**src/rtl/multicycle_control.sv**
```systemverilog
// Main control FSM of the multi-cycle datapath: steps each instruction through
// fetch/decode/execute/memory/writeback and drives the ALU class and all enables.
module multicycle_control #(
    parameter logic [5:0] OP_RTYPE = 6'b000000,
    parameter logic [5:0] OP_LW    = 6'b100011,
    parameter logic [5:0] OP_SW    = 6'b101011,
    parameter logic [5:0] OP_BEQ   = 6'b000100,
    parameter logic [5:0] OP_J     = 6'b000010,
    parameter logic [5:0] OP_ADDI  = 6'b001000
) (
    input  logic       clk,
    input  logic       rst,
    input  logic [5:0] opcode,
    input  logic       zero,
    output logic [1:0] aluOP,
    output logic       alu_src_a,
    output logic [1:0] alu_src_b,
    output logic [1:0] pc_source,
    output logic       pc_en,
    output logic       i_or_d,
    output logic       mem_read,
    output logic       mem_write,
    output logic       ir_write,
    output logic       reg_dst,
    output logic       mem_to_reg,
    output logic       reg_write,
    output logic       instr_done,
    output logic       illegal_op,
    output logic [3:0] state
);

    typedef enum logic [3:0] {
        IDLE      = 4'd0,
        FETCH     = 4'd1,
        DECODE    = 4'd2,
        MEM_ADDR  = 4'd3,
        MEM_RD    = 4'd4,
        MEM_WB    = 4'd5,
        MEM_WR    = 4'd6,
        R_EXEC    = 4'd7,
        R_WB      = 4'd8,
        BRANCH    = 4'd9,
        JUMP      = 4'd10,
        ADDI_EXEC = 4'd11,
        ADDI_WB   = 4'd12
    } state_t;

    typedef struct packed {
        logic [1:0] alu_op;
        logic       alu_src_a;
        logic [1:0] alu_src_b;
        logic [1:0] pc_source;
        logic       pc_write;
        logic       pc_write_cond;
        logic       i_or_d;
        logic       mem_read;
        logic       mem_write;
        logic       ir_write;
        logic       reg_dst;
        logic       mem_to_reg;
        logic       reg_write;
        logic       instr_done;
    } ctrl_t;

    state_t state_q, state_d;
    ctrl_t  ctrl_q, ctrl_d;
    logic   opcode_legal;

    // Moore control word for a state; anything not listed stays 0.
    function automatic ctrl_t decode_ctrl(state_t s);
        ctrl_t c;
        c = '0;
        case (s)
            FETCH: begin
                c.mem_read  = 1'b1;
                c.ir_write  = 1'b1;
                c.alu_src_b = 2'b01;
                c.pc_write  = 1'b1;
            end
            DECODE:    c.alu_src_b = 2'b11;
            MEM_ADDR: begin
                c.alu_src_a = 1'b1;
                c.alu_src_b = 2'b10;
            end
            MEM_RD: begin
                c.mem_read = 1'b1;
                c.i_or_d   = 1'b1;
            end
            MEM_WB: begin
                c.reg_write  = 1'b1;
                c.mem_to_reg = 1'b1;
                c.instr_done = 1'b1;
            end
            MEM_WR: begin
                c.mem_write  = 1'b1;
                c.i_or_d     = 1'b1;
                c.instr_done = 1'b1;
            end
            R_EXEC: begin
                c.alu_src_a = 1'b1;
                c.alu_op    = 2'b10;
            end
            R_WB: begin
                c.reg_write  = 1'b1;
                c.reg_dst    = 1'b1;
                c.instr_done = 1'b1;
            end
            BRANCH: begin
                c.alu_src_a     = 1'b1;
                c.alu_op        = 2'b01;
                c.pc_write_cond = 1'b1;
                c.pc_source     = 2'b01;
                c.instr_done    = 1'b1;
            end
            JUMP: begin
                c.pc_write   = 1'b1;
                c.pc_source  = 2'b10;
                c.instr_done = 1'b1;
            end
            ADDI_EXEC: begin
                c.alu_src_a = 1'b1;
                c.alu_src_b = 2'b10;
                c.alu_op    = 2'b11;
            end
            ADDI_WB: begin
                c.reg_write  = 1'b1;
                c.instr_done = 1'b1;
            end
            default: c = '0;
        endcase
        return c;
    endfunction

    // NOTE: every always_comb output gets a default first so no path can infer a latch.
    always_comb begin
        opcode_legal = 1'b1;
        case (opcode)
            OP_RTYPE, OP_LW, OP_SW, OP_BEQ, OP_J, OP_ADDI: opcode_legal = 1'b1;
            default:                                       opcode_legal = 1'b0;
        endcase
    end

    always_comb begin
        state_d = FETCH;
        case (state_q)
            IDLE:   state_d = FETCH;
            FETCH:  state_d = DECODE;
            DECODE: begin
                case (opcode)
                    OP_LW, OP_SW: state_d = MEM_ADDR;
                    OP_RTYPE:     state_d = R_EXEC;
                    OP_BEQ:       state_d = BRANCH;
                    OP_J:         state_d = JUMP;
                    OP_ADDI:      state_d = ADDI_EXEC;
                    default:      state_d = FETCH;
                endcase
            end
            MEM_ADDR:  state_d = (opcode == OP_SW) ? MEM_WR : MEM_RD;
            MEM_RD:    state_d = MEM_WB;
            R_EXEC:    state_d = R_WB;
            ADDI_EXEC: state_d = ADDI_WB;
            default:   state_d = FETCH;
        endcase
        ctrl_d = decode_ctrl(state_d);
    end

    // NOTE: sequential state uses non-blocking assignments so all flops update together.
    // The control word is registered alongside the state, so reset clears it at once.
    always_ff @(posedge clk or posedge rst) begin
        if (rst) begin
            state_q <= IDLE;
            ctrl_q  <= '0;
        end else begin
            state_q <= state_d;
            ctrl_q  <= ctrl_d;
        end
    end

    assign illegal_op = (state_q == DECODE) && !opcode_legal;
    assign instr_done = ctrl_q.instr_done | illegal_op;
    assign pc_en      = ctrl_q.pc_write | (ctrl_q.pc_write_cond & zero);
    assign aluOP      = ctrl_q.alu_op;
    assign alu_src_a  = ctrl_q.alu_src_a;
    assign alu_src_b  = ctrl_q.alu_src_b;
    assign pc_source  = ctrl_q.pc_source;
    assign i_or_d     = ctrl_q.i_or_d;
    assign mem_read   = ctrl_q.mem_read;
    assign mem_write  = ctrl_q.mem_write;
    assign ir_write   = ctrl_q.ir_write;
    assign reg_dst    = ctrl_q.reg_dst;
    assign mem_to_reg = ctrl_q.mem_to_reg;
    assign reg_write  = ctrl_q.reg_write;
    assign state      = state_q;

endmodule

```
**config.mk**
```make
export PLATFORM = ihp-sg13g2
export DESIGN_NAME = multicycle_control
export DESIGN_NICKNAME = d
export VERILOG_FILES = /design/src/rtl/multicycle_control.sv
export SDC_FILE = /design/constraint.sdc
export NUM_CORES = 1
export LEC_CHECK = 0
export ABC_CLOCK_PERIOD_IN_PS = 1300
export BUFFER_PORTS_ARGS = -buffer_cell sg13g2_buf_4
export CAP_MARGIN = 20
export CORE_MARGIN = 20
export CORE_UTILIZATION = 40
export CTS_BUF_LIST = sg13g2_buf_8
export CTS_CLUSTER_DIAMETER = 40
export DETAILED_ROUTE_END_ITERATION = 10
export GPL_TIMING_DRIVEN = 0
export PLACE_DENSITY = 0.67
export SLEW_MARGIN = 0
export SYNTH_ARGS = -nofsm -noshare
export SYNTH_HDL_FRONTEND = slang
export SYNTH_SLANG_ARGS = --single-unit
```
**constraint.sdc**
```tcl
create_clock -name clk -period 1.3 [get_ports clk]
set_clock_uncertainty 0.15 [all_clocks]
set_input_delay 0.26 -clock clk [delete_from_list [all_inputs] [get_ports clk]]
set_output_delay 0.26 -clock clk [all_outputs]
set_load 0.02 [all_outputs]
```
## Word-level counts from Yosys, hierarchy flattened

Index checks and enable logic that the tools add are counted.

| word-level totals | value |
|---|---|
| input port bits | 9 |
| RAM bits | 0 |
| bits in read-only memories | 0 |
| logic and storage cells | 71 |
| output and inout port bits | 21 |
| latch bits | 0 |
| memories | 0 |
| bits in registers | 21 |

| operators by class | value |
|---|---|
| shifts and indexed selects | 0 |
| equal/unequal tests | 23 |
| muxes and demuxes | 18 |
| order comparisons | 0 |
| multipliers | 0 |
| bitwise operators | 3 |
| divide/modulo/power cells | 0 |
| reduce and logical (&&, ||, !) cells | 12 |
| add/sub/neg operators | 0 |

Operators by type and width:

| cell | count |
|---|---|
| == test 4 x 3 -> 1 bit, second input constant | 6 |
| == test 4 bit, second input constant | 6 |
| one-hot mux 4 bit (6 select lines) | 1 |
| one-hot mux 4 bit (5 select lines) | 1 |
| == test 4 x 2 -> 1 bit, second input constant | 4 |
| == test 6 bit, second input constant | 2 |
| 2-to-1 mux 1 bit | 12 |
| one-hot mux 2 bit (3 select lines) | 2 |
| OR reduction 6 bit | 2 |
| OR reduction 2 bit | 5 |
| == test 4 x 1 -> 1 bit, second input constant | 2 |
| == test 6 x 2 -> 1 bit, second input constant | 1 |
| == test 6 x 3 -> 1 bit, second input constant | 1 |
| == test 6 x 4 -> 1 bit, second input constant | 1 |
| logical NOT 6 bit | 1 |
| one-hot mux 2 bit (2 select lines) | 1 |
| OR reduction 4 bit | 1 |
| OR reduction 3 bit | 1 |
| 2-to-1 mux 2 bit | 1 |
| bitwise OR 1 bit | 2 |
| bitwise AND 1 bit | 1 |
| logical AND 1 bit | 1 |
| logical NOT 1 bit | 1 |

## Depth between registers and ports, before layout

| logic depth | value |
|---|---|
| depth in word-level cells | 7 |
| depth in mapped cells | 7 |
| gate-level depth less buffers | 7 |

## Worst setup path after synthesis

No wires, ideal clock.

| path | value |
|---|---|
| kind | flip-flop to output port |
| start point | register state_q[0] (netlist: state[0]) |
| end point | output port instr_done |
| data required time | 0.890 ns |
| cell stages (with the launch flop) | 7 |
| arrival | 0.945 ns |
| setup slack | -0.055 ns |
| buffers on the path | 1 |
| cell sequence | dfrbpq_1 buf_2 or2_1 nor2_1 nand2_1 nor2_1 or2_1 |

| on the way | value |
|---|---|
| longest elaborated chain between the ends | 3 |

RTL lines:

| item | line | text |
|---|---|---|
| start: declaration | 65 | `state_t state_q, state_d;` |
| start signal: assignment | 174 | `state_q <= state_d;` |
| == test 4 x 2 -> 1 bit | 179 | `assign illegal_op = (state_q == DECODE) && !opcode_legal;` |
| logical AND 1 bit | 179 |  |
| via illegal_op | 28 | `output logic illegal_op,` |
| bitwise OR 1 bit | 180 | `assign instr_done = ctrl_q.instr_done \| illegal_op;` |
| end: declaration | 27 | `output logic instr_done,` |

The timed path passes the listed nets, and every way through them passes these cells.

## Final worst setup path

| path | value |
|---|---|
| start point | input port opcode[0] |
| end point | output port instr_done |

| on the way | value |
|---|---|
| longest elaborated chain between the ends | 6 |
| elaborated cells on any way between the ends | 11 |
| classes of those cells | eq/ne: 5; mux: 1; bitwise: 1; reduce/logical: 4 |

RTL lines:

| item | line | text |
|---|---|---|
| start: declaration | 13 | `input logic [5:0] opcode,` |
| == test 6 bit (tied with other cells) | 137 | `case (opcode)` |
| OR reduction 6 bit * | 137 |  |
| 2-to-1 mux 1 bit * | 137 |  |
| logical NOT 1 bit * | 179 |  |
| logical AND 1 bit * | 179 |  |
| bitwise OR 1 bit * | 180 |  |

Mark *: on every way between the ends. The rest lies on a longest branch, timed or not.

==> impl_metrics.ini <==
[synth]
avgSynthCellArea_um2 = 16.46
syn-num-nets = 121
synth_seq_cells = 20
synth_cells = 112
ys_types = 29
synth_top_area_cell = dfrbpq_1
yosysTopAreaCellShare = 0.5315
yosysWarningCount = 1
synthTopCellsByArea = dfrbpq_1 (53%), nor2_1 (5.9%), o21ai_1 (4.4%), nand2_1 (2.8%), nand2b_1 (2.5%)
syn_area_mm2 = 0.001843
synth_seq_area_share = 0.5315

[job]
cap_violations = 0

[place]
place.gp.congestion = 0.5288
dp.cells = 148
io_buffers = 29
hpwl_um = 2900

[floorplan]
start_util = 0.4239
dieArea_mm2 = 0.01164
placementRows = 17
core_area_mm2 = 0.004349
chipHeight_um = 107.9
io_pins = 30
die_x_um = 107.9
num_tap_cells = 0

[final_layout]
nNetsFinal = 193
nFillCells = 201
syn2layout_area_growth_pct = 52.95
antenna_cells = 0
final_layout_size_suffix_gt1_frac = 0.3791
largest_register_ffs = 4
final_common_cell = buf_1
layout_common_cells = buf_1 (32), buf_4 (29), dfrbpq_1 (17), buf_8 (11), nor2_1 (10)
fin_cells = 182

[clock_network]
clock_latency_ns = 0.14
cts_made_buffers = 5
clk_transition_reported_paths_ns = 0.02
clock_sinks = 20
max-clock-path-buffers = 2
cts_hold_buf = 0
cts.htree.levels = 2
clockRootBuffer = buf_8
tritoncts = built

[outcome]
violations = setup timing
status = finished, violations left

[setup_path]
critical_path.most_common_cell = nor2_2
cp.arrival_ns = 0.99
slowest_stage = nor3_1
worstSetupEndpointType = output pin
path_cells = buf_4, nor3_1, nand2_1, nor2_2, nor2_2, or2_1, buf_8
cp.required_ns = 0.89
critPathLaunchType = input pin
worstSetupPathType = input pin to output pin
cp_max_fo = 6
critPathMaxStageDelay_ns = 0.14

[timing]
whs_ns = 0.1931
drv_fanout = 0
fmax_mhz = 713.6
fin_setup_tns_ns = -0.2553
hold_violations = 0
fin_ws_ns = -0.1013
setup_viol = 5
rsz0062_at_grt = yes
period_share = 1.078
period_needed_ns = 1.401
final_max_slew_viol_count = 0
worstMarginPinSlew_ns = 0.2122
slew_headroom = 0.9154

[global_routing]
grt_max_degree = 9
track_usage = 0.04895
grt_pass1_wl_um = 5932
grt_pass1_vias = 952
grt_overflow = 0
antenna_found_initial = 0

[routing]
vias = 1031
wl_per_cell_um = 22.74
wirelength_um = 4139
ant_nets = 0
vias_per_cell = 5.665
dr.pass1.iters = 4
drt-initial-drc-count = 67
route.detailed.drc = 0

[worst_hold_path]
hp-class = input pin to flop

[power_and_ir_drop]
leakage_nw = 122.5
ir_drop_uv = 3618
p_per_area_mw_per_mm2 = 1003
path summary, 6_finish.rpt:
check,startpoint,endpoint,slack [ns],cells past startpoint
worst min register to register,state[1]$_DFF_PP0_,alu_src_b[0]$_DFF_PP0_,0.23,2
worst max-delay path,opcode[0],instr_done,-0.10,7
worst max register to register,state[0]$_DFF_PP0_,ctrl_q[0]$_DFF_PP0_,-0.03,9
max in group asynchronous,rst,reg_dst$_DFF_PP0_,0.37,4
min in group asynchronous,rst,state[2]$_DFF_PP0_,0.35,3
worst min-delay path,opcode[3],mem_write$_DFF_PP0_,0.19,3
report_power, final:
part,switching (W),internal [W]
clock network,0.000146,0.000283
logic,0.000604,0.000657
registers,0.0000444,0.00109
total,0.000794,0.00203
cells in the mapped netlist (all sizes together):
cell    number
nor2b        1
nand3b       2
inv          6
xnor2        1
nand4        2
o21ai        9
nand3        2
or2          5
a21oi        4
a221oi       1
buf         10
nand2        8
nand2b       5
a22oi        3
nor3         4
dfrbpq      20
a21o         3
and2         3
and3         2
xor2         1
nor4         5
nor2        15
timing repair:
action | in CTS | in global routing
pin swaps | 5 | 21
cloned | 0 | 0
endpoints found under the hold margin | 0 | 0
setup buffers | 18 | 18
resized for setup | 16 | 20
setup endpoints to repair | 13 | 13
metrics by stage:
stage / setup slack, ns / util / area [um2] / total power, W
4_1_cts: -0.05724 / 0.6049 / 2631 / 0.002639
3_3_place_gp: -0.09545 / 0.5215 / 2268 / 0.002016
2_1_floorplan: 0.01550 / - / 1847 / 0.001674
6_report: -0.1013 / 0.6483 / 2820 / 0.002827
5_1_grt: -0.1682 / 0.6483 / 2820 / 0.002966
3_5_place_dp: -0.09726 / 0.5332 / 2319 / 0.002044
cell families (layout without fill, tap and decap cells):
family | after synthesis | after routing | synth area share
and+or+nand+nor | 54 | 54 | 0.2697
AOI/OAI and AO/OA | 20 | 20 | 0.1102
buffers and inverters | 16 | 86 | 0.07284
xor gates and xnor gates | 2 | 2 | 0.01575
DFF | 20 | 20 | 0.5315
critical path, delay by kind of cell:
family | cells | cell delay, ns
buffers and inverters | 2 | 0.16
AND/OR/NAND/NOR | 5 | 0.56
per-layer routing:
| layer | vias to the layer above | routed length [um] | track usage |
|---|---|---|---|
| Metal1 | 532 | - | - |
| Metal2 | 455 | 2091 | 0.1327 |
| Metal3 | 44 | 1685 | 0.06898 |
| Metal4 | 0 | 361 | 0.002576 |
| Metal5 | - | 0 | 0 |
area by class of cell:
cell class              instances  area, um2  share of cell area
flip-flops and latches         20      985.2              0.3494
multi-input cells              76      812.9              0.2883
repair buffers                 67      785.6              0.2786
clock buffers                   5      117.9             0.04183
plain buffers                   8      81.65             0.02896
inverters                       6      36.29             0.01287
Note: power is estimated with default switching activity, not from simulation.
